==> src/rtl/probe_cond_pkg.sv <==
// Shared definitions for the a18 probe conditioner: FSM encoding, probe bus layout, width helper.
// Latency: none (definitions only).
// Backpressure: none (definitions only).
package probe_cond_pkg;

    typedef enum logic [1:0] {
        ST_IDLE  = 2'd0,
        ST_ARMED = 2'd1,
        ST_CAPT  = 2'd2,
        ST_DONE  = 2'd3
    } state_t;

    // Bit positions on the 6-bit analyzer probe bus
    localparam int PRB_A18_S  = 0;
    localparam int PRB_KEY_S  = 1;
    localparam int PRB_KEY_DB = 2;
    localparam int PRB_TRIG   = 3;
    localparam int PRB_ST_LO  = 4;
    localparam int PRB_ST_HI  = 5;
    localparam int PRB_W      = 6;

    // Counter width able to hold 0..n-1, never narrower than one bit
    function automatic int cnt_width(input int n);
        return (n > 1) ? $clog2(n) : 1;
    endfunction

endpackage

==> src/rtl/probe_cond_sync.sv <==
// Multi-flop synchroniser bringing one asynchronous input into the clk_i domain.
// Latency: STAGES cycles from input sample to q_o.
// Backpressure: none; samples every cycle.
module probe_cond_sync #(
    parameter int STAGES = 2
) (
    input  logic clk_i,
    input  logic rst_i,
    input  logic d_i,
    output logic q_o
);

    logic [STAGES-1:0] chain;

    // Shift the raw input through the flop chain; only the last flop is used downstream
    always_ff @(posedge clk_i or posedge rst_i) begin
        if (rst_i) begin
            chain <= '0;
        end else begin
            chain <= {chain[STAGES-2:0], d_i};
        end
    end

    assign q_o = chain[STAGES-1];

endmodule

==> src/rtl/probe_cond.sv <==
// Conditions key1/a18 for the analyzer: sync, debounce, arm FSM, edge count and min-high-width capture.
// Latency: a18_i step sampled at edge N gives trig_o high for edge N+SYNC_STAGES+1 only.
// Backpressure: none; the analyzer samples the outputs every cycle.
module probe_cond
    import probe_cond_pkg::*;
#(
    parameter int SYNC_STAGES     = 2,
    parameter int DEBOUNCE_CYCLES = 270000,
    parameter int WINDOW_CYCLES   = 65535,
    parameter int CNT_W           = 16
) (
    input  logic             clk_i,
    input  logic             rst_i,
    input  logic             key1_i,
    input  logic             a18_i,
    output logic             trig_o,
    output logic             done_o,
    output logic [CNT_W-1:0] edge_cnt_o,
    output logic [CNT_W-1:0] min_hi_o,
    output logic [PRB_W-1:0] probe_o
);

    localparam int DB_W  = cnt_width(DEBOUNCE_CYCLES);
    localparam int WIN_W = cnt_width(WINDOW_CYCLES);
    localparam logic [DB_W-1:0]  DB_LAST  = DB_W'(DEBOUNCE_CYCLES - 1);
    localparam logic [WIN_W-1:0] WIN_LAST = WIN_W'(WINDOW_CYCLES - 1);
    localparam logic [CNT_W-1:0] CNT_MAX  = '1;

    logic             key_s;
    logic             a18_s;
    logic             a18_d;
    logic             key_db;
    logic             key_db_d;
    logic [DB_W-1:0]  db_cnt;
    logic [CNT_W-1:0] hi_ctr;
    logic [WIN_W-1:0] win_ctr;
    state_t           state;

    logic a18_edge;
    logic a18_rise;
    logic a18_fall;
    logic press;

    probe_cond_sync #(.STAGES(SYNC_STAGES)) u_sync_key (
        .clk_i (clk_i),
        .rst_i (rst_i),
        .d_i   (key1_i),
        .q_o   (key_s)
    );

    probe_cond_sync #(.STAGES(SYNC_STAGES)) u_sync_a18 (
        .clk_i (clk_i),
        .rst_i (rst_i),
        .d_i   (a18_i),
        .q_o   (a18_s)
    );

    assign a18_edge = a18_s ^ a18_d;
    assign a18_rise = a18_s & ~a18_d;
    assign a18_fall = ~a18_s & a18_d;
    assign press    = key_db & ~key_db_d;

    // Debounce: key_s must disagree with key_db for DEBOUNCE_CYCLES consecutive cycles to flip it
    always_ff @(posedge clk_i or posedge rst_i) begin
        if (rst_i) begin
            key_db   <= 1'b0;
            key_db_d <= 1'b0;
            db_cnt   <= '0;
        end else begin
            key_db_d <= key_db;
            if (key_s == key_db) begin
                db_cnt <= '0;
            end else if (db_cnt == DB_LAST) begin
                key_db <= key_s;
                db_cnt <= '0;
            end else begin
                db_cnt <= db_cnt + 1'b1;
            end
        end
    end

    // High-width tracker: the rising-edge cycle is the first high cycle, so a W-cycle pulse reads W
    always_ff @(posedge clk_i or posedge rst_i) begin
        if (rst_i) begin
            a18_d  <= 1'b0;
            hi_ctr <= '0;
        end else begin
            a18_d <= a18_s;
            if (a18_rise) begin
                hi_ctr <= CNT_W'(1);
            end else if (a18_s && hi_ctr != CNT_MAX) begin
                hi_ctr <= hi_ctr + 1'b1;
            end
        end
    end

    // Arm/capture FSM with registered trigger, done flag and capture results
    always_ff @(posedge clk_i or posedge rst_i) begin
        if (rst_i) begin
            state      <= ST_IDLE;
            trig_o     <= 1'b0;
            done_o     <= 1'b0;
            edge_cnt_o <= '0;
            min_hi_o   <= CNT_MAX;
            win_ctr    <= '0;
        end else begin
            trig_o <= 1'b0;
            case (state)
                ST_IDLE: begin
                    if (press) begin
                        state      <= ST_ARMED;
                        edge_cnt_o <= '0;
                        min_hi_o   <= CNT_MAX;
                        win_ctr    <= '0;
                    end
                end
                ST_ARMED: begin
                    // An edge takes priority over a simultaneous disarm press
                    if (a18_edge) begin
                        state      <= ST_CAPT;
                        trig_o     <= 1'b1;
                        edge_cnt_o <= CNT_W'(1);
                    end else if (press) begin
                        state <= ST_IDLE;
                    end
                end
                ST_CAPT: begin
                    if (a18_edge && edge_cnt_o != CNT_MAX) begin
                        edge_cnt_o <= edge_cnt_o + 1'b1;
                    end
                    if (a18_fall && hi_ctr < min_hi_o) begin
                        min_hi_o <= hi_ctr;
                    end
                    if (win_ctr == WIN_LAST) begin
                        state  <= ST_DONE;
                        done_o <= 1'b1;
                    end else begin
                        win_ctr <= win_ctr + 1'b1;
                    end
                end
                ST_DONE: begin
                    if (press) begin
                        state      <= ST_ARMED;
                        done_o     <= 1'b0;
                        edge_cnt_o <= '0;
                        min_hi_o   <= CNT_MAX;
                        win_ctr    <= '0;
                    end
                end
                default: begin
                    state <= ST_IDLE;
                end
            endcase
        end
    end

    assign probe_o = {state, trig_o, key_db, key_s, a18_s};

endmodule

==> config.mk <==
export PLATFORM = asap7
export DESIGN_NAME = probe_cond
export DESIGN_NICKNAME = d
export VERILOG_FILES = /design/src/rtl/probe_cond_pkg.sv /design/src/rtl/probe_cond_sync.sv /design/src/rtl/probe_cond.sv
export SDC_FILE = /design/constraint.sdc
export NUM_CORES = 1
export LEC_CHECK = 0
export BUFFER_PORTS_ARGS = -buffer_cell BUFx4_ASAP7_75t_R
export CELL_PAD_IN_SITES_DETAIL_PLACEMENT = 1
export CELL_PAD_IN_SITES_GLOBAL_PLACEMENT = 2
export CORE_MARGIN = 0.5
export CORE_UTILIZATION = 39
export CORNER = BC
export CTS_BUF_LIST = BUFx8_ASAP7_75t_R
export DETAILED_ROUTE_END_ITERATION = 8
export PLACE_DENSITY_LB_ADDON = 0.1
export SYNTH_ARGS = -nofsm -noshare
export SYNTH_HDL_FRONTEND = slang
export SYNTH_HIERARCHICAL = 1
export SYNTH_MINIMUM_KEEP_SIZE = 0
export SYNTH_SLANG_ARGS = --single-unit
==> constraint.sdc <==
# times in ps, capacitances in fF
create_clock -name clk_i -period 305 [get_ports clk_i]
set_input_delay 76.25 -clock clk_i [delete_from_list [all_inputs] [get_ports clk_i]]
set_output_delay 76.25 -clock clk_i [all_outputs]
set_load 1 [all_outputs]
; ---- Yosys cells after proc, flatten, opt, wreduce, memory -nomap -nowiden
; Index checks and enable logic that the tools add are counted.
[word_totals]
output_inout_bits = 40
wordCells = 79
inputBits = 4
register_bits = 94
[op_classes]
order_cmp = 1
n_addsub = 4
n_mux = 23
n_bitwise = 8
reduce_logical = 14
n_eq_ne = 16
[op_table]
columns = cell, n
row1 = $mux 16, 8
row2 = $pmux 16 s2, 2
row3 = $add 16x1->16 const B, 3
row4 = $pmux 16 s3, 1
row5 = $mux 19, 2
row6 = $ne 16x16->1 const B, 2
row7 = $add 19x1->19 const B, 1
row8 = $eq 19x19->1 const B, 1
row9 = $eq 16x16->1 const B, 1
row10 = $lt 16x16->1, 1
row11 = $reduce_and 3->1, 5
row12 = $ne 2x2->1 const B, 6
row13 = $mux 2, 4
row14 = $pmux 2 s3, 1
row15 = $reduce_bool 2->1, 3
row16 = $eq 2x2->1 const B, 2
row17 = $mux 1, 4
row18 = $not 1->1, 4
row19 = $and 1x1->1, 3
row20 = $logic_and 1x1->1, 3
row21 = $ne 3x3->1 const B, 1
row22 = $eq 2x1->1 const B, 1
row23 = $logic_not 2->1, 1
row24 = $ne 2x1->1 const B, 1
row25 = 5 further kinds, 5

; ---- Longest topological paths before layout
; Gate-level depths: netlist (run 1).
[logic_depth]
ltp_word = 5
depth_mapped = 10

; ---- Hierarchy
; Netlist (run 1), hierarchy kept.
[by_module_without_submodules]
columns = mod, area_per_inst_um2, n_inst, seq_area_each_um2, cells_per_inst
row1 = probe_cond, 78.892, 1, 34.117, 559
row2 = probe_cond_sync, 1.021, 2, 0.758, 6

; ---- Worst setup path after synthesis (run 1)
; OpenSTA, ideal clock, no wires.
[synth_path]
path_type = register -> register
startpoint = reg db_cnt[0]
endpoint = reg db_cnt[18]
setup_ps = 14.6
stages_incl_launch_ff = 8
slack_ps = 30.5
n_path_buf = 0
period_less_slack_ps = 274.5
required_ps = 290.4
arrival_time_ps = 259.9
cell_sequence = DFFASRHQNx1 -> OR5x1 -> OR5x1 -> OR2x2 -> OR3x1 -> OR4x1 -> XOR2x2 -> AND2x2
[synth_between]
elab_chain_cells = 3
[synth_rtl]
columns = element, line_no
row1 = from (decl), probe_cond.sv:34  ; logic [DB_W-1:0] db_cnt;
row2 = from (signal assigned), probe_cond.sv:77  ; db_cnt <= db_cnt + 1'b1;
row3 = $add 19x1->19 / $eq 19x19->1 (equally long branches), "probe_cond.sv:77, probe_cond.sv:73"
row4 = $mux 19 *, probe_cond.sv:73  ; end else if (db_cnt == DB_LAST) begin
row5 = $mux 19 *, probe_cond.sv:71  ; if (key_s == key_db) begin
; Every way passes the cells marked *; elsewhere a longest branch is shown, timed or not.
; A chain may end at the register's enable or synchronous reset.

; ---- Final worst setup path (run 1)
[layout_path]
startpoint = reg win_ctr[5]
endpoint = reg win_ctr[15]
[layout_between]
elab_chain_cells = 3
[layout_rtl]
columns = element, line_no
row1 = from (decl), probe_cond.sv:36  ; logic [WIN_W-1:0] win_ctr;
row2 = from (signal assigned), probe_cond.sv:138  ; win_ctr <= win_ctr + 1'b1;
row3 = $add 16x1->16 / $eq 16x16->1 (equally long branches), "probe_cond.sv:138, probe_cond.sv:134"
row4 = $mux 16 / $ne 2x2->1 (equally long branches), -
row5 = $pmux 16 s2 / $reduce_and 3->1 (equally long branches), -
; Several ways; a longest one is shown, not always the timed one. The select of a mux whose other input is x is not followed.

==> metrics.txt, run 1 <==
hold buffer count at cts=0; CTS tree=built; CP Buf/Inv Count=0; HP Class=register to register; post-route ant nets=0; Crit Path Max Fanout=5; post-synthesis register bit count=94; Synth top area share=0.440; critical path type=register to register; post-DR wirelength/cell=2.03 um; pre-CTS setup slack=28.6 ps; M2 wire length=718 um; crit share post-route=0.924; DRC viols=0; CP peak stage delay=52 ps; CP dominant cell by count=OR4x1; grt ovf=0; cell-by-cell trace of the critical path=OR4x1 -> OR4x1 -> OR4x1 -> OR3x1 -> OR3x1 -> XOR2x2 -> AND2x2; Synth area leaders=DFFASRHQNx1 44%, AND3x1 5.4%, AND2x2 4.0%; Seq/Total Area, Yosys=0.440; Slew Viols, Final=0; status=completed; clock period minus worst slack=282 ps; reg2reg path depth=7; Worst-Skew Late Latency=43 ps; syn avg cell area=0.142 um^2; setup TNS=0 ps; Die W=15.4 um; n_diodes=0; Core Rows=53; Vias=5,600; final setup violation count=0; routed wire length=1640 um; top post-synthesis cells by count=94 x DFFASRHQNx1, 60 x INVx1, 50 x AND3x1; Min Hold Slack=34.6 ps; Vias/cell=6.94; Max-Cap Viols=0; Leak=48.4 nW; # IOs=44; Mapped Area=80.9 um^2; CTS buffer count=9; data arrival time of the worst path=310 ps; post-CTS setup buffer count=0; layout cell share with drive strength beyond 1=0.284; M3 wire length=809 um; die height=15.4 um; first-pass GRT wire length=2670 um; crit-path leading delay family=simple AND/OR/NAND/NOR gates; Clock Tree Root=BUFx8; H-tree levels=3; Tot Pwr=0.708 mW; PwrDens=7590 nW/um^2; initial core utilization=0.394; routed wl M4=88 um; Crit path depth=7; Max Clock Skew=3.16 ps; commonest register cell after synthesis=DFFASRHQNx1; smallest setup slack after layout=23.2 ps; CP max stage cell=DFFASRHQNx1; Hold Path Depth=1; ys async rst share=1.00; Detail Placement HPWL=1180 um; DR iter-0 viols=156; critical path data required time=333 ps; Syn-to-layout area delta=15.3%; clk slew on worst S/H paths=14 ps; fmax=3550 MHz; peak supply drop=2630 uV; worst relative slew slack=0.734; placed cells=791; post-synthesis cell count=571; area leader, netlist=DFFASRHQNx1; startpoint class of the critical path=register; CTS sink count=94; most frequent cell after synthesis=DFFASRHQNx1; die area=237 um^2; non-filler cells, final=807; Longest Clk Path Bufs=2; post-CTS sizing=0; pin count of the biggest net entering global routing=41; Port Buffers=43; total track usage=0.0851; Worst setup EP type=register; gpl congestion=0.540; RSZ-0062 raised after global routing=no; CORE AREA=206 um^2; layout net count=700; Final Hold Fails=0; Least-Margin Pin Slew=85.2 ps; vias in the first global route=5,307; Synth cell types=40; Synthesis Warnings=34; Pre-antenna DRT Iters=2
## where the power goes
| part | internal [mW] | switching [mW] | leakage (nW) |
|---|---|---|---|
| clock | 0.158 | 0.170 | 1.83 |
| combinational | 0.0353 | 0.0619 | 37.0 |
| sequential | 0.275 | 0.00778 | 9.50 |
| total | 0.468 | 0.240 | 48.4 |
## placed cells by master, fill, tap and decap left out, types with 6 or more instances in the layout
cell type,instances
INVx1,60
OR3x1,34
BUFx8,10
OR5x1,8
AO21x1,22
OA21x2,20
OR4x1,19
BUFx3,19
DFFASRHQNx1,94
AOI21x1,6
XOR2x2,18
OR2x2,13
AND4x1,17
OA211x2,6
NAND2x1,35
AND2x2,37
OAI21x1,24
TIEHIx1,94
INVx3,7
AND3x1,50
AOI211x1,18
BUFx4,43
## area by class of cell
| cell class | instances | area (um^2) |
|---|---|---|
| Tap cell | 106 | 3.09 |
| Tie cell | 94 | 4.11 |
| Clock buffer | 10 | 1.75 |
| Fill cell | 1304 | 112 |
| Timing Repair Buffer | 63 | 6.20 |
| Multi-Input combinational cell | 368 | 39.0 |
| Inverter | 66 | 3.08 |
| Clock inverter | 6 | 0.452 |
| Sequential cell | 94 | 35.6 |
## kinds of logic after synthesis
kind of cell | after synthesis | share of synthesized area
compound gates | 112 | 0.168
xor+xnor | 22 | 0.0438
fa+ha+maj | 3 | 0.00486
buf+inv | 106 | 0.0764
flops | 94 | 0.440
other cells | 3 | 0.00162
simple gates | 231 | 0.266
## state kept, by name (all words and copies together) (netlist names)
signal and cells:
u_sync_key/chain 2, key_db_d 1, win_ctr 16, done_o 1, hi_ctr 16, key_db 1, edge_cnt_o 16, min_hi_o 16
db_cnt 19, trig_o 1, a18_d 1, u_sync_a18/chain 2, state 2
## worst register-to-register path, stage delays in order, from the launching register on
cell and delay, ps:
DFFASRHQNx1 52, OR4x1 40, OR4x1 38, OR4x1 41, OR3x1 33, OR3x1 25, XOR2x2 24, AND2x2 14
## per-layer routing
layer | share of wire | GRT usage | up-vias
M4 | 0.054 | 0.0191 | 32
M3 | 0.49 | 0.166 | 206
M6 | 0 | 0 | 0
M1 | - | - | 2117
M2 | 0.44 | 0.214 | 3245
M7 | 0 | 0 | -
M5 | 0.014 | 0.0178 | 0
## per-stage QoR
stage           util  cell area (um^2)
2_1_floorplan      -              84.9
3_3_place_gp   0.443              91.1
3_5_place_dp   0.443              91.1
4_1_cts        0.454              93.3
5_1_grt        0.454              93.3
6_report       0.454              93.3
## final timing paths
path,to,slack [ps],start
max in group asynchronous,min_hi_o[0]$_DFFE_PP1P_,191,rst_i
setup / recovery,win_ctr[15]$_DFFE_PP0P_,23,win_ctr[5]$_DFFE_PP0P_
min in group asynchronous,u_sync_a18/chain[0]$_DFF_PP0_,37,rst_i
setup reg to reg,win_ctr[15]$_DFFE_PP0P_,23,win_ctr[5]$_DFFE_PP0P_
hold / removal,u_sync_a18/chain[1]$_DFF_PP0_,35,u_sync_a18/chain[0]$_DFF_PP0_
hold reg to reg,u_sync_a18/chain[1]$_DFF_PP0_,35,u_sync_a18/chain[0]$_DFF_PP0_
Power figures use the tool's default switching activity.
==> inputs of run 2 (changes only) <==
--- a/config.mk
+++ b/config.mk
@@ -5,13 +5,15 @@
 export SDC_FILE = /design/constraint.sdc
 export NUM_CORES = 1
 export LEC_CHECK = 0
+export ABC_AREA = 1
 export BUFFER_PORTS_ARGS = -buffer_cell BUFx4_ASAP7_75t_R
 export CELL_PAD_IN_SITES_DETAIL_PLACEMENT = 1
 export CELL_PAD_IN_SITES_GLOBAL_PLACEMENT = 2
 export CORE_MARGIN = 0.5
-export CORE_UTILIZATION = 39
+export CORE_UTILIZATION = 28
 export CORNER = BC
 export CTS_BUF_LIST = BUFx8_ASAP7_75t_R
+export CTS_CLUSTER_SIZE = 20
 export DETAILED_ROUTE_END_ITERATION = 8
 export PLACE_DENSITY_LB_ADDON = 0.1
 export SYNTH_ARGS = -nofsm -noshare
==> run 2 against run 1 <==
Compared with the run above:
- first-iteration DRC count shrank 56%
- flip-flop and latch count is the same
- critical endpoint is now min_hi_o[5]$_DFFE_PP1P_
- non-clock buffer count grew 1
- clock-buffer cell count is the same
- via count grew 12%
- clock skew grew 1.4 ps
- critical path depth grew 2
- combinational power grew 33%
==> metrics.txt, run 2 <==
placed cells=993; Pre-antenna DRT Iters=4; die area=383 um^2; worst relative slew slack=0.452; clock period minus worst slack=268 ps; pin count of the biggest net entering global routing=31; routed wire length=1980 um; Worst-Skew Late Latency=46 ps; syn avg cell area=0.130 um^2; critical path data required time=335 ps; area leader, netlist=DFFASRHQNx1; post-route ant nets=0; hold buffer count at cts=0; Reg-to-Reg End=min_hi_o[5]$_DFFE_PP1P_; Final Core Density=0.321; pre-CTS setup slack=37.9 ps; Syn-to-layout area delta=13.0%; post-synthesis cell count=741; post-CTS sizing=0; first-pass GRT wire length=3210 um; setup TNS=0 ps; Synthesis Warnings=34; Worst setup EP type=register; Synth area leaders=DFFASRHQNx1 37%, NAND2x1 10%, OAI21x1 6.8%; hold path endpoint=u_sync_a18/chain[0]$_DFF_PP0_; Mapped Area=96.6 um^2; Seq/Total Area, Yosys=0.369; max reg flops=19; commonest register cell after synthesis=DFFASRHQNx1; initial core utilization=0.284; Least-Margin Pin Slew=175 ps; vias in the first global route=6,346; most frequent cell after synthesis=NAND2x1; Clock Tree Root=BUFx8; Port Buffers=43; placed cell areas=107 um^2; status=completed; Longest Clk Path Bufs=2; Reg area=35.6 um^2; DR iter-0 viols=68; cell-by-cell trace of the critical path=INVx1 -> NOR2x1 -> OAI21x1 -> AOI21x1 -> OAI21x1 -> AOI21x1 -> OAI21x1 -> NAND3x1 -> NAND2x1; Synth top area share=0.369; Min-Delay Startpoint=a18_i; crit share post-route=0.878; non-filler cells, final=1,009; post-CTS setup buffer count=0; post-DR wirelength/cell=1.96 um; Vias=6,268; layout cell share with drive strength beyond 1=0.208; die height=19.6 um; CTS buffer count=9; post-synthesis register bit count=94; crit-path leading delay family=compound AO/OA/AOI/OAI gates; H-tree levels=3; CTS tree=built; startpoint class of the critical path=register; gpl congestion=0.540; critical path type=register to register; CP peak stage delay=75 ps; PwrDens=7020 nW/um^2; final setup violation count=0; Max Clock Skew=4.52 ps; smallest setup slack after layout=37.2 ps; fmax=3730 MHz; Hold Path Depth=1; CP Buf/Inv Count=1; area of the multi-input gates=51.4 um^2; RR Startpoint=hi_ctr[7]$_DFFE_PP0P_; Most flops, register=db_cnt; FF-to-FF setup slack=37 ps; commonest non-fill, non-tap cell in the layout=NAND2x1; FILL cells=1,940; Crit Path Max Fanout=16; # IOs=44; Slew Viols, Final=0; CP max stage cell=OAI21x1; Vias/cell=6.21; Die W=19.6 um; total track usage=0.0658; data arrival time of the worst path=298 ps; n_diodes=0; ys async rst share=1.00; DRC viols=0; RSZ-0062 raised after global routing=no; clk slew on worst S/H paths=17 ps; HP Class=primary input to register; Synth cell types=37; commonest non-fill, non-tap cells in the layout=114 x NAND2x1, 107 x INVx1, 94 x DFFASRHQNx1, 94 x TIEHIx1, 74 x NOR2x1; top post-synthesis cells by count=114 x NAND2x1, 107 x INVx1, 94 x DFFASRHQNx1; final instance area=109 um^2; Final Hold Fails=0; CORE AREA=340 um^2; peak supply drop=2480 uV; layout net count=872; CP dominant cell by count=OAI21x1; Core Rows=68; grt ovf=0; Detail Placement HPWL=1470 um; Max-Cap Viols=0; CTS sink count=94; Leak=58.8 nW; reg2reg path depth=9
[run 2: cell count changes in the layout (fill, tap and decap cells not counted), moves of 27 or more]
cell,change
OAI21x1,+32
OR3x1,-32
NAND2x1,+79
INVx1,+47
AOI21x1,+27
NOR2x1,+70
[run 2: area by class of cell]
cell class | instances | area share
tie | 94 | 0.0377
tap | 136 | 0.0363
clock buffer | 10 | 0.0160
clock inverter | 6 | 0.00414
timing repair buffer | 64 | 0.0576
multi-input combinational | 486 | 0.471
inverter | 119 | 0.0506
sequential | 94 | 0.327
[run 2: routing by layer]
| metal | track usage | vias to the layer above | part of all wire | routed length (um) |
|---|---|---|---|---|
| M2 | 0.150 | 3644 | 0.43 | 848 |
| M7 | 0 | - | 0 | 0 |
| M5 | 0.0180 | 0 | 0.021 | 41 |
| M1 | - | 2469 | - | - |
| M6 | 0 | 0 | 0 | 0 |
| M4 | 0.0141 | 38 | 0.030 | 60 |
| M3 | 0.138 | 117 | 0.52 | 1030 |
[run 2: cell families after synthesis]
family	synth area share
AO/OA/AOI/OAI	0.165
XOR/XNOR	0.0282
adder cells (fa/ha/maj)	0.00272
buffers and inverters	0.0972
flip-flops	0.369
other	0.00136
AND/OR/NAND/NOR	0.337
[run 2: power breakdown]
part / switching [mW] / internal [mW] / total [mW] / leakage (nW)
sequential: 0.0185 / 0.279 / 0.298 / 9.58
clock: 0.180 / 0.159 / 0.339 / 1.83
combinational: 0.0807 / 0.0484 / 0.129 / 47.4
total: 0.280 / 0.486 / 0.766 / 58.8
[run 2: per-stage QoR]
stage | hold WS, ps | power (mW)
final | 34.3 | 0.766
after global routing | 31.3 | 0.800
after CTS | 32.3 | 0.780
after detailed placement | 34.8 | 0.436
after global placement | 34.8 | 0.434
after floorplan | 34.3 | 0.429
[run 2: worst max-delay path by stage]
stage | startpoint | to | slack (ps) | cells past startpoint
3_5_place_dp | hi_ctr[7]$_DFFE_PP0P_ | min_hi_o[1]$_DFFE_PP1P_ | 38 | 9
5_1_grt | hi_ctr[2]$_DFFE_PP0P_ | min_hi_o[4]$_DFFE_PP1P_ | 22 | 9
6_report | hi_ctr[7]$_DFFE_PP0P_ | min_hi_o[5]$_DFFE_PP1P_ | 37 | 9
3_3_place_gp | hi_ctr[1]$_DFFE_PP0P_ | min_hi_o[4]$_DFFE_PP1P_ | 43 | 9
2_1_floorplan | edge_cnt_o[0]$_DFFE_PP0P_ | edge_cnt_o[4]$_DFFE_PP0P_ | 60 | 10
4_1_cts | hi_ctr[7]$_DFFE_PP0P_ | min_hi_o[5]$_DFFE_PP1P_ | 35 | 9
==> inputs of run 3 (changes only) <==
--- a/config.mk
+++ b/config.mk
@@ -15,7 +15,7 @@
 export CTS_BUF_LIST = BUFx8_ASAP7_75t_R
 export CTS_CLUSTER_SIZE = 20
 export DETAILED_ROUTE_END_ITERATION = 8
-export PLACE_DENSITY_LB_ADDON = 0.1
+export PLACE_DENSITY = 0.65
 export SYNTH_ARGS = -nofsm -noshare
 export SYNTH_HDL_FRONTEND = slang
 export SYNTH_HIERARCHICAL = 1
==> constraint.sdc (replaced) <==
# times in ps, capacitances in fF
create_clock -name clk_i -period 305 [get_ports clk_i]
set_input_delay 45.75 -clock clk_i [delete_from_list [all_inputs] [get_ports clk_i]]
set_output_delay 45.75 -clock clk_i [all_outputs]
set_load 1 [all_outputs]
==> run 3 against run 2 <==
Compared with the run above:
- hold slack got worse by 30 ps
- combinational power hardly changed
- critical path depth unchanged
- largest power group unchanged
- critical endpoint is now hi_ctr[0]$_DFFE_PP0P_
- highest routed layer unchanged
- clock power is 6.2% higher
==> metrics.txt, run 3 (synthesis gave the netlist of run 2 again) <==
max reg flops=19; Vias/cell=6.11; routed wire length=1880 um; critical path type=register to register; H-tree levels=3; Min-Delay Startpoint=a18_i; fmax=3710 MHz; Slew Viols, Final=0; post-CTS sizing=0; Most flops, register=db_cnt; die area=383 um^2; CORE AREA=340 um^2; status=completed; gpl congestion=0.526; RR Startpoint=hi_ctr[0]$_DFFE_PP0P_; peak supply drop=2690 uV; CTS sink count=94; post-DR wirelength/cell=1.86 um; Die W=19.6 um; CP Buf/Inv Count=1; first-pass GRT wire length=3070 um; Longest Clk Path Bufs=2; layout net count=870; Worst setup EP type=register; worst relative slew slack=0.698; Final Hold Fails=0; Crit Path Max Fanout=27; initial core utilization=0.284; Vias=6,149; clock period minus worst slack=270 ps; die height=19.6 um; final setup violation count=0; data arrival time of the worst path=301 ps; Tot Pwr=0.785 mW; grt ovf=0; routed wl M4=62 um; PwrDens=7160 nW/um^2; pre-CTS setup slack=46.0 ps; Syn-to-layout area delta=13.5%; Least-Margin Pin Slew=96.8 ps; commonest non-fill, non-tap cell in the layout=NAND2x1; clk slew on worst S/H paths=15 ps; DR iter-0 viols=95; critical path data required time=336 ps; total track usage=0.0631; startpoint class of the critical path=register; Pre-antenna DRT Iters=4; Leak=59.0 nW; CTS buffer count=9; Core Rows=68; hold buffer count at cts=0; # IOs=44; post-CTS setup buffer count=0; post-route ant nets=0; M2 wire length=879 um; crit-path leading delay family=simple AND/OR/NAND/NOR gates; Detail Placement HPWL=1410 um; smallest setup slack after layout=35.4 ps; n_diodes=0; Worst-Skew Late Latency=44 ps; crit path launch=hi_ctr[0]$_DFFE_PP0P_; Port Buffers=43; layout cell share with drive strength beyond 1=0.208; CP dominant cell by count=NOR3x2; CTS tree=built; CP peak stage delay=63 ps; commonest non-fill, non-tap cells in the layout=114 x NAND2x1, 106 x INVx1, 94 x DFFASRHQNx1, 94 x TIEHIx1, 74 x NOR2x1; Max Clock Skew=3.80 ps; setup TNS=0 ps; CP max stage cell=DFFASRHQNx1; cell-by-cell trace of the critical path=NOR2x2 -> NAND2x2 -> NOR3x2 -> NAND3x2 -> NOR3x2 -> AOI21x1 -> BUFx6f -> OAI21x1 -> NAND2x1; Clock Tree Root=BUFx8; HP Class=primary input to register; RSZ-0062 raised after global routing=no; M3 wire length=901 um; pin count of the biggest net entering global routing=44; crit share post-route=0.884; vias in the first global route=5,949; Max-Cap Viols=0; DRC viols=0
run 3: cell count changes in the layout (fill, tap and decap cells not counted), sizes merged:
cell     delta
BUF         -2
CKINVDC     +2
INV         -2
run 3: through the flow:
| step | utilization | cells | instance area (um^2) | hold slack [ps] |
|---|---|---|---|---|
| 5_1_grt | 0.322 | 1007 | 110 | 0.478 |
| 2_1_floorplan | - | 832 | 101 | 31.4 |
| 4_1_cts | 0.322 | 1007 | 110 | 0.468 |
| 3_5_place_dp | 0.314 | 991 | 107 | 34.6 |
| 6_report | 0.322 | 1007 | 110 | 4.60 |
| 3_3_place_gp | 0.314 | 991 | 107 | 34.4 |
run 3: final timing paths:
check / cells past startpoint / endpoint / slack [ps]
worst max-delay path: 9 / hi_ctr[0]$_DFFE_PP0P_ / 35
worst min register to register: 1 / u_sync_a18/chain[1]$_DFF_PP0_ / 35
worst min-delay path: 1 / u_sync_a18/chain[0]$_DFF_PP0_ / 5
worst max register to register: 9 / hi_ctr[0]$_DFFE_PP0P_ / 35
max in group asynchronous: 3 / min_hi_o[8]$_DFFE_PP1P_ / 220
min in group asynchronous: 2 / u_sync_a18/chain[1]$_DFF_PP0_ / 5
run 3: final cells by class:
class,instances,area (um^2)
fillers,1950,230
multi-input cells,486,51.4
flip-flops and latches,94,35.6
repair buffers,62,6.17
inverters,119,5.53
tie cells,94,4.11
well taps,136,3.97
clock buffers,10,1.75
clock inverters,6,1.05
run 3: per-layer routing:
| layer | vias up | track usage | share of wire |
|---|---|---|---|
| M7 | - | 0 | 0 |
| M5 | 0 | 0.0172 | 0.019 |
| M6 | 0 | 0 | 0 |
| M1 | 2465 | - | - |
| M4 | 28 | 0.0146 | 0.033 |
| M2 | 3543 | 0.157 | 0.47 |
| M3 | 113 | 0.121 | 0.48 |
run 3: power breakdown:
part | total, mW | internal, mW | switching [mW]
combinational | 0.126 | 0.0468 | 0.0789
clock | 0.360 | 0.165 | 0.195
sequential | 0.299 | 0.279 | 0.0192
